`src/rtl/instr_fetch.sv`:
```
// Instruction fetch stage between the SPRAM instruction ROM and the Hack CPU.
// Absorbs the one-cycle ROM latency so sequential fetches and jumps issue with no bubbles.
module instr_fetch #(
    parameter logic [15:0] RESET_VECTOR = 16'h0000,
    parameter int unsigned ROM_WORDS    = 32768
) (
    input  logic        clk,
    input  logic        resetn,
    input  logic        clken,
    input  logic        rom_ready,
    output logic [15:0] rom_address,
    input  logic [15:0] rom_instruction,
    input  logic        stall,
    input  logic        jump,
    input  logic [15:0] jump_target,
    output logic [15:0] instr,
    output logic [15:0] instr_pc,
    output logic        instr_valid,
    output logic        fault,
    output logic [31:0] retired
);

    typedef enum logic [1:0] {
        BOOT  = 2'b00,
        RUN   = 2'b01,
        FAULT = 2'b10
    } state_t;

    // Seventeen bits so that a full 64K-word image never reports out of range.
    localparam logic [16:0] ROM_LIMIT = 17'(ROM_WORDS);

    state_t      state_q, state_d;
    logic [15:0] fetch_pc_q, fetch_pc_d;
    logic [15:0] inflight_pc_q, inflight_pc_d;
    logic        inflight_valid_q, inflight_valid_d;
    logic [31:0] retired_q, retired_d;

    logic        advance_s;
    logic        in_range_s;
    logic        consume_s;
    logic [15:0] next_addr_s;

    // Fetch address selection and ROM address steering.
    always_comb begin
        advance_s   = 1'b0;
        next_addr_s = RESET_VECTOR;
        case (state_q)
            BOOT: begin
                next_addr_s = RESET_VECTOR;
                advance_s   = clken && rom_ready;
            end
            RUN: begin
                next_addr_s = jump ? jump_target : fetch_pc_q;
                advance_s   = clken && !stall;
            end
            FAULT: begin
                next_addr_s = inflight_pc_q;
                advance_s   = 1'b0;
            end
            default: begin
                next_addr_s = RESET_VECTOR;
                advance_s   = 1'b0;
            end
        endcase
        in_range_s  = ({1'b0, next_addr_s} < ROM_LIMIT);
        consume_s   = clken && (state_q == RUN) && inflight_valid_q && !stall;
        rom_address = advance_s ? next_addr_s : inflight_pc_q;
    end

    // Next-state computation for the fetch pointers, state and retire counter.
    always_comb begin
        state_d          = state_q;
        fetch_pc_d       = fetch_pc_q;
        inflight_pc_d    = inflight_pc_q;
        inflight_valid_d = inflight_valid_q;
        if (advance_s) begin
            if (in_range_s) begin
                inflight_pc_d    = next_addr_s;
                fetch_pc_d       = next_addr_s + 16'd1;
                inflight_valid_d = 1'b1;
                state_d          = RUN;
            end else begin
                inflight_valid_d = 1'b0;
                state_d          = FAULT;
            end
        end else begin
            state_d = state_q;
        end
        if (consume_s) begin
            retired_d = retired_q + 32'd1;
        end else begin
            retired_d = retired_q;
        end
    end

    // State register with synchronous active-low reset.
    always_ff @(posedge clk) begin
        if (!resetn) begin
            state_q          <= BOOT;
            fetch_pc_q       <= RESET_VECTOR;
            inflight_pc_q    <= RESET_VECTOR;
            inflight_valid_q <= 1'b0;
            retired_q        <= 32'd0;
        end else begin
            state_q          <= state_d;
            fetch_pc_q       <= fetch_pc_d;
            inflight_pc_q    <= inflight_pc_d;
            inflight_valid_q <= inflight_valid_d;
            retired_q        <= retired_d;
        end
    end

    assign instr       = rom_instruction;
    assign instr_pc    = inflight_pc_q;
    assign instr_valid = inflight_valid_q && (state_q == RUN);
    assign fault       = (state_q == FAULT);
    assign retired     = retired_q;

endmodule

```
`config.mk`:
```
export PLATFORM = asap7
export DESIGN_NAME = instr_fetch
export DESIGN_NICKNAME = d
export VERILOG_FILES = /design/src/rtl/instr_fetch.sv
export SDC_FILE = /design/constraint.sdc
export NUM_CORES = 1
export LEC_CHECK = 0
export BUFFER_PORTS_ARGS = -buffer_cell BUFx2_ASAP7_75t_R
export CORE_ASPECT_RATIO = 0.75
export CORE_MARGIN = 2
export CORE_UTILIZATION = 59
export CORNER = WC
export DETAILED_ROUTE_END_ITERATION = 12
export GPL_ROUTABILITY_DRIVEN = 1
export GPL_TIMING_DRIVEN = 1
export PLACE_DENSITY = 0.84
export SYNTH_ARGS = -nofsm -noshare
export SYNTH_HDL_FRONTEND = slang
export SYNTH_SLANG_ARGS = --single-unit
```
`constraint.sdc`:
```
# times in ps, capacitances in fF
create_clock -name clk -period 1825 [get_ports clk]
set_input_delay 456.25 -clock clk [delete_from_list [all_inputs] [get_ports clk]]
set_output_delay 456.25 -clock clk [all_outputs]
set_load 2 [all_outputs]
```
### Yosys cells after proc, flatten, opt, wreduce, memory -nomap -nowiden

Cells that the tools add are included.

* add/subtract/negate cells: 2
* multiplexer cells: 6
* reductions and logical operators: 9
* equal/unequal tests: 2
* magnitude comparators: 1

Operator list (count)
* 32-bit by 1-bit adder with 32-bit output (second input constant): 1
* 16-bit 2-to-1 mux: 2
* 16-bit one-hot mux with 2 select lines: 1
* 16-bit by 1-bit adder with 16-bit output (second input constant): 1
* 16-bit < comparator (second input constant): 1
* 1-bit logical AND: 6
* 2-bit by 1-bit == test with 1-bit output (second input constant): 1
* 2-bit == test (second input constant): 1
* 2-bit logical NOT: 1
* 2-bit 2-to-1 mux: 1
* 1-bit one-hot mux with 2 select lines: 1
* 2-bit AND reduction: 1
* 1-bit logical NOT: 1
* 1-bit 2-to-1 mux: 1

* logic and storage cells: 25
* input bits: 38
* output and inout bits: 82
* register bits after elaboration: 67

### Depth between registers and ports, before layout

Gate-level depths: netlist of the first run.

* word-level depth: 4
* gate-level depth with buffers: 10
* gate-level depth less buffers: 6

### Worst setup path after synthesis of the first run

OpenSTA, ideal clock, no wires.

* path type: input to output
* start: input jump
* end: output rom_address[15]
* stages on the path: 8
* path buffers: 4
* arrival time: 772.2 ps
* slack: 596.5 ps
* cell sequence: BUFx6f BUFx6f NAND2x1 AO211x2 NAND3x1 BUFx2 BUFx2 OA21x2

* longest elaborated chain between the ends: 3

Ends and longest elaborated chain
* start, declared: RTL line 14 `input logic jump,`
* 16-bit 2-to-1 mux: RTL line 53 `next_addr_s = jump ? jump_target : fetch_pc_q;`
* 16-bit one-hot mux with 2 select lines: RTL line 47 `case (state_q)`
* 16-bit 2-to-1 mux: RTL line 67 `rom_address = advance_s ? next_addr_s : inflight_pc_q;`
* end, declared: RTL line 11 `output logic [15:0] rom_address,`

No other way between the ends.

### Final worst setup path of the first run

* start: input jump
* end: output rom_address[1]

Same word-level chain as after synthesis.

==> metrics.txt, run 1 <==
post-synthesis cell count=525; fin crit share=68.0%; Total Nets Final=603; placed cell area=66.8 µm²; Avg Vias per Cell=7.54; Worst-Margin Slew=257 ps; growth of design area from synthesis to finish=9.53%; top library cells by usage in the layout, fill and taps aside=BUFx2, DFFHQNx1, NAND2x1; run status=complete, no violations; total die area=207 µm²; final hold violation count=0; delay contributed by the slowest stage of the critical path=102 ps; worst-path cell chain=BUFx2 > OR2x2 > AOI211x1 > OR3x1 > OA21x2 > BUFx2; Iter 0 DRT Violations=151; unrepaired setup endpoints after global routing=false; Avg Synthesized Cell Area=0.120 µm²; Fmax achieved=0.806 GHz; Tot GR Track Use=7.78%; length of routed wiring on M2=530 µm; data required time of the critical path=1369 ps; class of the tightest hold or removal check=flip-flop to flip-flop; die extent in x=16.0 µm; routed wire length=1320 µm; I/O pin total=120; residual DRC count=0; leading register cell type out of synthesis=DFFHQNx1; number of storage elements in the synthesis netlist=66; compound-gate portion of the synthesized area=22.8%; Synth Warn #=1; clock input transition at the sequential cells of the worst setup and hold paths=33 ps; final non-filler cell area=69.2 µm²; global-route wire length before repair=2120 µm; maximum number of pins on one net before global-route repair=49; length of the first detailed-routing pass in iterations=3; dpl hpwl=997 µm; final setup violating endpoints=0; post-CTS sizing=0; via count=4782; final critical-path setup slack=585 ps; Worst Path Arrival=784 ps; worst rel slew slack=19.5%; Wirelength per Cell=2.08 µm; die span in y=13.0 µm; core box area=103 µm²; category of the critical setup timing path=input port to output port; most area-hungry cell type in the Yosys netlist=DFFHQNx1; post-CTS setup buffer count=0; Simple-Gate Fraction of Synth Area=31.3%; IO Port Bufs=87; xor and xnor area share after synthesis=3.64%; Placement Setup Slack=587 ps; shortest clock period the worst path allows after layout=1240 ps; Antenna Diode Count=0; Adder-Cell Fraction of Synth Area=0%; startpoint type of the worst setup path=input port; total length of routed M3 wires=594 µm; CTS Buf Count=9; share of layout cells above drive strength 1=41.2%; Distinct cells, synth=41; most repeated library cell on the critical path=BUFx2; crit-path max FO=32; RD Place Congestion=0.562; Peak supply drop=0.000635 V; fill cell count=549; Synth Net Count=563; CTS H-tree lvls=3; slowest stage cell, crit path=BUFx2; areal power density over the cells=1200 nW/µm²; Worst-Skew Late Latency=91 ps; accumulated negative setup slack=0 ps; leak pwr=912 nW; combinational family with the most area after synthesis=simple AND/OR/NAND/NOR gates; top cells by area in the synthesized netlist=DFFHQNx1, NAND2x1, BUFx2; initial core utilization=61.6%; category of cells accounting for the largest share of critical-path delay=buffers and inverters; max-capacitance violation count=0; TritonCTS Sinks=66; vias in the first global route=4258; final worst clock skew=6.13 ps; Antenna Violating Nets Remaining=0; count of standard-cell rows=32; core utilization of the finished layout=67.4%; Worst setup EP type=output port; M4 WL=146 µm; post-synthesis async set-or-reset flop share=0%; most common library cell in the layout ignoring fill and taps=BUFx2; sequential fraction of the synthesis area=30.4%; TritonCTS clock tree=done; maximum clock insertion buffer count=2; global route total overflow=0; buffers and inverters on the worst path=2; final max-slew violation count=0; area share of the leading cell type in the synthesized netlist=30.4%; cell area after synthesis=63.2 µm²; hold-fix buffers at CTS=0; CTS Root Cell=BUFx4
-- final timing paths --
check / from / cells after the start / slack [ps] / end
worst max register to register: state_q[1]$_SDFFE_PN0P_ / 7 / 1137 / fetch_pc_q[10]$_SDFFE_PN0P_
worst min register to register: fetch_pc_q[4]$_SDFFE_PN0P_ / 1 / 84 / fetch_pc_q[4]$_SDFFE_PN0P_
worst max-delay path: jump / 6 / 585 / rom_address[1]
worst min-delay path: fetch_pc_q[4]$_SDFFE_PN0P_ / 1 / 84 / fetch_pc_q[4]$_SDFFE_PN0P_
-- worst register-to-register path, stage by stage (launching register included) --
cell and delay [ps]:
DFFHQNx1 137, INVx2 109, AO211x2 86, AND3x1 87, BUFx2 110, AND3x1 66
AND4x1 48, AO21x1 26
-- report_power, final --
| group | internal (mW) | switching (mW) |
|---|---|---|
| Clock | 0.0194 | 0.0122 |
| Sequential | 0.0352 | 0.000960 |
| Combinational | 0.00666 | 0.00796 |
| Total | 0.0613 | 0.0211 |
-- layout make-up --
class	count	area, µm²	area share (%)
Clock buffer	15	2.30	3.33
Multi-Input combinational cell	338	36.5	52.7
Clock inverter	1	0.0729	0.105
Timing Repair Buffer	92	6.71	9.69
Tap cell	64	1.87	2.70
Sequential cell	66	19.2	27.8
Inverter	58	2.58	3.73
-- through the flow --
| step | hold slack [ps] | cells | total power [mW] |
|---|---|---|---|
| after floorplan | 81.8 | 525 | 0.0510 |
| after global placement | 84.7 | 618 | 0.0529 |
| after detailed placement | 84.2 | 618 | 0.0531 |
| after CTS | 85.7 | 634 | 0.0837 |
| after global routing | 91.6 | 634 | 0.0855 |
| final | 84.1 | 634 | 0.0833 |
-- per-layer routing --
layer	GRT usage [%]	share of wire [%]	vias to the layer above
M1	-	-	1863
M2	18.3	40	2535
M3	14.3	45	295
M4	3.32	11	85
M5	1.94	3.6	4
M6	0.0596	0	0
M7	0	0	-
-- registers in the layout (all words and copies together), names as in the netlist --
register,cells
fetch_pc_q,16
state_q,2
instr_pc,16
retired,32
-- cell usage after synthesis, types with 9 or more instances --
master    count
AND2x2       19
BUFx2        56
DFFHQNx1     66
OR4x1        12
AND3x1       39
NAND2x1      56
OA211x2      17
OAI22x1       9
OR3x1        30
OR2x2        22
INVx1        55
OA21x2       30
AOI211x1      9
NOR2x1        9
-- cell families (layout without fill, tap and decap cells) --
kind of cell    count (synthesis)  after routing
flops                          66             66
compound gates                110            110
simple gates                  214            214
buf+inv                       121            166
xor+xnor                       14             14
No activity file was read; power rests on OpenSTA's default activity.
==> run 2: changes to the inputs <==
- ABC_AREA: not set -> 1
- CORE_UTILIZATION: 59 -> 57
- PLACE_DENSITY: 0.84 -> 0.8
- clock period: 1825 -> 1290 ps (I/O delays scaled with it)
==> metrics.txt, run 2 <==
run status=complete, no violations; hold-fix buffers at CTS=0; Iter 0 DRT Violations=105; Worst-Margin Slew=219 ps; die extent in x=17.2 µm; most repeated library cell on the critical path=BUFx2; areal power density over the cells=1300 nW/µm²; instance count after placement with tap cells included=786; post-synthesis cell count=673; placed cell area=79.5 µm²; startpoint type of the worst setup path=input port; Distinct cells, synth=28; cell area after synthesis=74.9 µm²; Synth Net Count=711; CTS Buf Count=9; RD Place Congestion=0.584; slowest stage cell, crit path=BUFx2; global-route wire length before repair=2580 µm; clock input transition at the sequential cells of the worst setup and hold paths=33 ps; core box area=128 µm²; Worst-Skew Late Latency=90 ps; Peak supply drop=0.000589 V; maximum number of pins on one net before global-route repair=30; I/O pin total=120; Antenna Violating Nets Remaining=0; final hold violation count=0; length of the first detailed-routing pass in iterations=4; CTS H-tree lvls=3; Final Power=0.106 mW; Fmax achieved=0.925 GHz; Worst setup EP type=output port; final non-filler cell area=80.9 µm²; Avg Vias per Cell=6.96; CTS Root Cell=BUFx4; max-capacitance violation count=0; post-CTS sizing=0; dpl hpwl=1250 µm; leak pwr=1000 nW; minimum hold slack=90.1 ps; buffers and inverters on the worst path=3; fill cell count=729; count of standard-cell rows=36; top post-synthesis cells by count=NOR2x1, INVx1, NAND2x1; unrepaired setup endpoints after global routing=false; data required time of the critical path=968 ps; sequential fraction of the synthesis area=25.7%; most instantiated library cell after synthesis=NOR2x1; share of layout cells above drive strength 1=27.8%; category of cells accounting for the largest share of critical-path delay=buffers and inverters; final worst clock skew=5.70 ps; fin crit share=83.8%; top library cells by usage in the layout, fill and taps aside=NOR2x1, BUFx2, INVx1; worst rel slew slack=31.5%; post-CTS setup buffer count=0; Simple-Gate Fraction of Synth Area=38.4%; category of the critical setup timing path=input port to output port; Total Nets Final=763; initial core utilization=58.5%; delay contributed by the slowest stage of the critical path=110 ps; final setup violating endpoints=0; final standard cell count with taps included and fillers excluded=801; maximum clock insertion buffer count=2; growth of design area from synthesis to finish=8.04%; Adder-Cell Fraction of Synth Area=0%; global route total overflow=0; final max-slew violation count=0; top cells by area in the synthesized netlist=DFFHQNx1, NOR2x1, NAND2x1; vias in the first global route=5133; Synth Warn #=1; compound-gate portion of the synthesized area=23.2%; total die area=240 µm²; worst-path cell chain=BUFx2 > BUFx2 > NAND2x1 > OAI21x1 > AOI21x1 > NOR2x1 > AO21x1 > BUFx2; leading register cell type out of synthesis=DFFHQNx1; flip-flop count of the largest register after layout=32; area share of the leading cell type in the synthesized netlist=25.7%; number of storage elements in the synthesis netlist=66; Avg Synthesized Cell Area=0.111 µm²; TritonCTS clock tree=done; most common library cell in the layout ignoring fill and taps=NOR2x1; Tot GR Track Use=8.21%; IO Port Bufs=87; routed wire length=1620 µm; xor and xnor area share after synthesis=1.07%; class of the tightest hold or removal check=flip-flop to flip-flop; crit-path max FO=29; Worst Path Arrival=759 ps; accumulated negative setup slack=0 ps; Wirelength per Cell=2.02 µm; most area-hungry cell type in the Yosys netlist=DFFHQNx1; combinational family with the most area after synthesis=simple AND/OR/NAND/NOR gates; die span in y=13.9 µm; shortest clock period the worst path allows after layout=1081 ps; TritonCTS Sinks=66; via count=5571; post-synthesis async set-or-reset flop share=0%; Antenna Diode Count=0; residual DRC count=0
[run 2: changes by cell type after synthesis, moves of 11 or more]
cell / change
NOR2x1: +98
AOI21x1: +38
OAI21x1: +36
INVx1: +35
AO21x1: +28
OR3x1: -27
NAND2x1: +22
OR2x2: -19
AND2x2: +17
BUFx2: -17
AND3x1: -16
NAND3x1: +15
OR4x1: -12
OA21x2: -11
[run 2: worst reg2reg max path, delay by kind of cell, from the launching register on]
kind / cells / stage delay (ps)
AND/OR/NAND/NOR: 6 / 406
buffers and inverters: 2 / 207
flip-flops: 1 / 122
AO/OA/AOI/OAI: 2 / 54
[run 2: layout make-up]
type                            instances  area (µm²)  area share (%)
Timing Repair Buffer                   94        6.85            8.47
Inverter                               96        4.36            5.39
Sequential cell                        66        19.2            23.8
Clock buffer                           13        1.30            1.60
Clock inverter                          2       0.146           0.180
Tap cell                               72        2.10            2.60
Multi-Input combinational cell        458        46.9            58.0
[run 2: worst paths after layout]
path / from / endpoint / slack (ps) / cells past startpoint
worst max-delay path: jump / rom_address[12] / 209 / 8
worst min-delay path: instr_pc[13]$_SDFFE_PN0P_ / instr_pc[13]$_SDFFE_PN0P_ / 90 / 1
worst max register to register: state_q[0]$_SDFFE_PN0P_ / fetch_pc_q[6]$_SDFFE_PN0P_ / 497 / 10
worst min register to register: instr_pc[13]$_SDFFE_PN0P_ / instr_pc[13]$_SDFFE_PN0P_ / 90 / 1
[run 2: per-layer routing]
metal | vias up | part of all wire (%) | wire length [µm] | track usage (%)
M1 | 2214 | - | - | -
M2 | 2914 | 41 | 655 | 19.7
M3 | 355 | 44 | 716 | 15.1
M4 | 88 | 12 | 192 | 3.30
M5 | 0 | 3.1 | 50 | 1.91
M6 | 0 | 0 | 0 | 0
M7 | - | 0 | 0 | 0
[run 2: cell families after synthesis]
| kind of cell | Yosys count |
|---|---|
| simple gates | 296 |
| flops | 66 |
| buf+inv | 149 |
| compound gates | 157 |
| xor+xnor | 5 |
[run 2: through the flow]
step / setup WS [ps] / utilization, %
floorplan: 343 / -
global placement: 227 / 62.0
detailed placement: 215 / 62.0
CTS: 215 / 63.2
global route: 187 / 63.2
finish: 209 / 63.2
[run 2: report_power, final]
part | total, mW | leakage, nW | switching, mW | internal, mW
Clock | 0.0306 | 22.6 | 0.0169 | 0.0137
Sequential | 0.0519 | 170 | 0.00163 | 0.0501
Combinational | 0.0229 | 808 | 0.0138 | 0.00837
Total | 0.106 | 1000 | 0.0323 | 0.0722
==> run 3: changes to the inputs <==
- clock period: 1290 -> 1030 ps (I/O delays scaled with it)
==> metrics.txt, run 3 (synthesized netlist as in run 2, its figures left out) <==
total die area=240 µm²; fin crit share=89.5%; worst-path cell chain=BUFx2 > INVx1 > NOR2x1 > AND2x4 > NOR2x2 > BUFx3 > AND2x2 > AO21x1 > BUFx2; Worst-Margin Slew=266 ps; Wirelength per Cell=2.01 µm; core box area=128 µm²; RD Place Congestion=0.572; category of the critical setup timing path=input port to output port; worst flop-to-flop path endpoint=fetch_pc_q[6]$_SDFFE_PN0P_; CTS H-tree lvls=3; clock input transition at the sequential cells of the worst setup and hold paths=32 ps; maximum clock insertion buffer count=2; Iter 0 DRT Violations=72; launch instance of the worst min-delay path=instr_pc[13]$_SDFFE_PN0P_; final standard cell count with taps included and fillers excluded=802; length of the first detailed-routing pass in iterations=2; category of cells accounting for the largest share of critical-path delay=simple AND/OR/NAND/NOR gates; placed cell area=79.5 µm²; slowest stage cell, crit path=BUFx3; count of standard-cell rows=36; final critical-path setup slack=108 ps; global-route wire length before repair=2600 µm; TritonCTS Sinks=66; post-CTS setup buffer count=0; delay contributed by the slowest stage of the critical path=74 ps; vias in the first global route=5178; hold-fix buffers at CTS=0; final max-slew violation count=0; core utilization of the finished layout=63.4%; global route total overflow=0; Avg Vias per Cell=6.92; I/O pin total=120; shortest clock period the worst path allows after layout=922 ps; Antenna Diode Count=0; TritonCTS clock tree=done; residual DRC count=0; most common library cell in the layout ignoring fill and taps=NOR2x1; final worst clock skew=6.21 ps; instance count after placement with tap cells included=786; Worst Path Arrival=665 ps; routed wire length=1610 µm; die extent in x=17.2 µm; Antenna Violating Nets Remaining=0; Final Power=0.136 mW; leak pwr=1010 nW; max-capacitance violation count=0; CTS Root Cell=BUFx4; worst hold endpoint=instr_pc[13]$_SDFFE_PN0P_; startpoint type of the worst setup path=input port; final setup violating endpoints=0; Fmax achieved=1.08 GHz; IO Port Bufs=87; class of the tightest hold or removal check=flip-flop to flip-flop; die span in y=13.9 µm; buffers and inverters on the worst path=4; via count=5553; Placement Setup Slack=110 ps; minimum hold slack=89.9 ps; Peak supply drop=0.000734 V; initial core utilization=58.5%; final non-filler cell area=81.2 µm²; flip-flop count of the largest register after layout=32; Worst-Skew Late Latency=91 ps; unrepaired setup endpoints after global routing=false; Worst setup EP type=output port; crit-path max FO=22; top library cells by usage in the layout, fill and taps aside=NOR2x1, BUFx2, INVx1; data required time of the critical path=773 ps; reg2reg setup slack=241 ps; post-CTS sizing=0; source of the worst register-to-register timing path=state_q[0]$_SDFFE_PN0P_; CTS Buf Count=9; Total Nets Final=763; final hold violation count=0; worst rel slew slack=16.8%; cell count of the worst reg-to-reg path=10; most repeated library cell on the critical path=BUFx2; dpl hpwl=1250 µm; growth of design area from synthesis to finish=8.39%; areal power density over the cells=1670 nW/µm²; run status=complete, no violations; accumulated negative setup slack=0 ps; share of layout cells above drive strength 1=27.9%; maximum number of pins on one net before global-route repair=38; Tot GR Track Use=8.22%; hold depth=1
run 3: cell type report:
class	instances	area, µm²
Multi-Input combinational cell	458	46.9
Sequential cell	66	19.2
Inverter	96	4.36
Fill cell	735	46.9
Timing Repair Buffer	94	6.91
Clock inverter	1	0.0729
Tap cell	72	2.10
Clock buffer	15	1.57
run 3: layer usage:
| metal | vias to the layer above | global-route usage (%) | wire (µm) | part of all wire (%) |
|---|---|---|---|---|
| M5 | 0 | 2.11 | 54 | 3.3 |
| M6 | 0 | 0 | 0 | 0 |
| M4 | 83 | 3.54 | 205 | 13 |
| M7 | - | 0 | 0 | 0 |
| M1 | 2215 | - | - | - |
| M2 | 2904 | 19.5 | 649 | 40 |
| M3 | 351 | 15.0 | 701 | 43 |
run 3: worst reg2reg max path: cells and delay by family (launching register included):
kind            cells  stage delay [ps]
compound gates      2               44
buf+inv             2              200
simple gates        6              401
flops               1              122
run 3: power by group:
group / total, mW / switching, mW / internal (mW)
combinational: 0.0287 / 0.0173 / 0.0106
clock: 0.0418 / 0.0211 / 0.0207
sequential: 0.0650 / 0.00207 / 0.0628
total: 0.136 / 0.0405 / 0.0941
run 3: how the worst max path moves through the flow:
stage / slack, ps / end / startpoint / depth (start not counted)
final: 108 / rom_address[14] / clken / 9
after global routing: 89 / rom_address[14] / clken / 9
after CTS: 109 / rom_address[14] / clken / 9
after detailed placement: 110 / rom_address[14] / clken / 9
after floorplan: 213 / rom_address[6] / clken / 8
after global placement: 115 / rom_address[14] / clken / 9
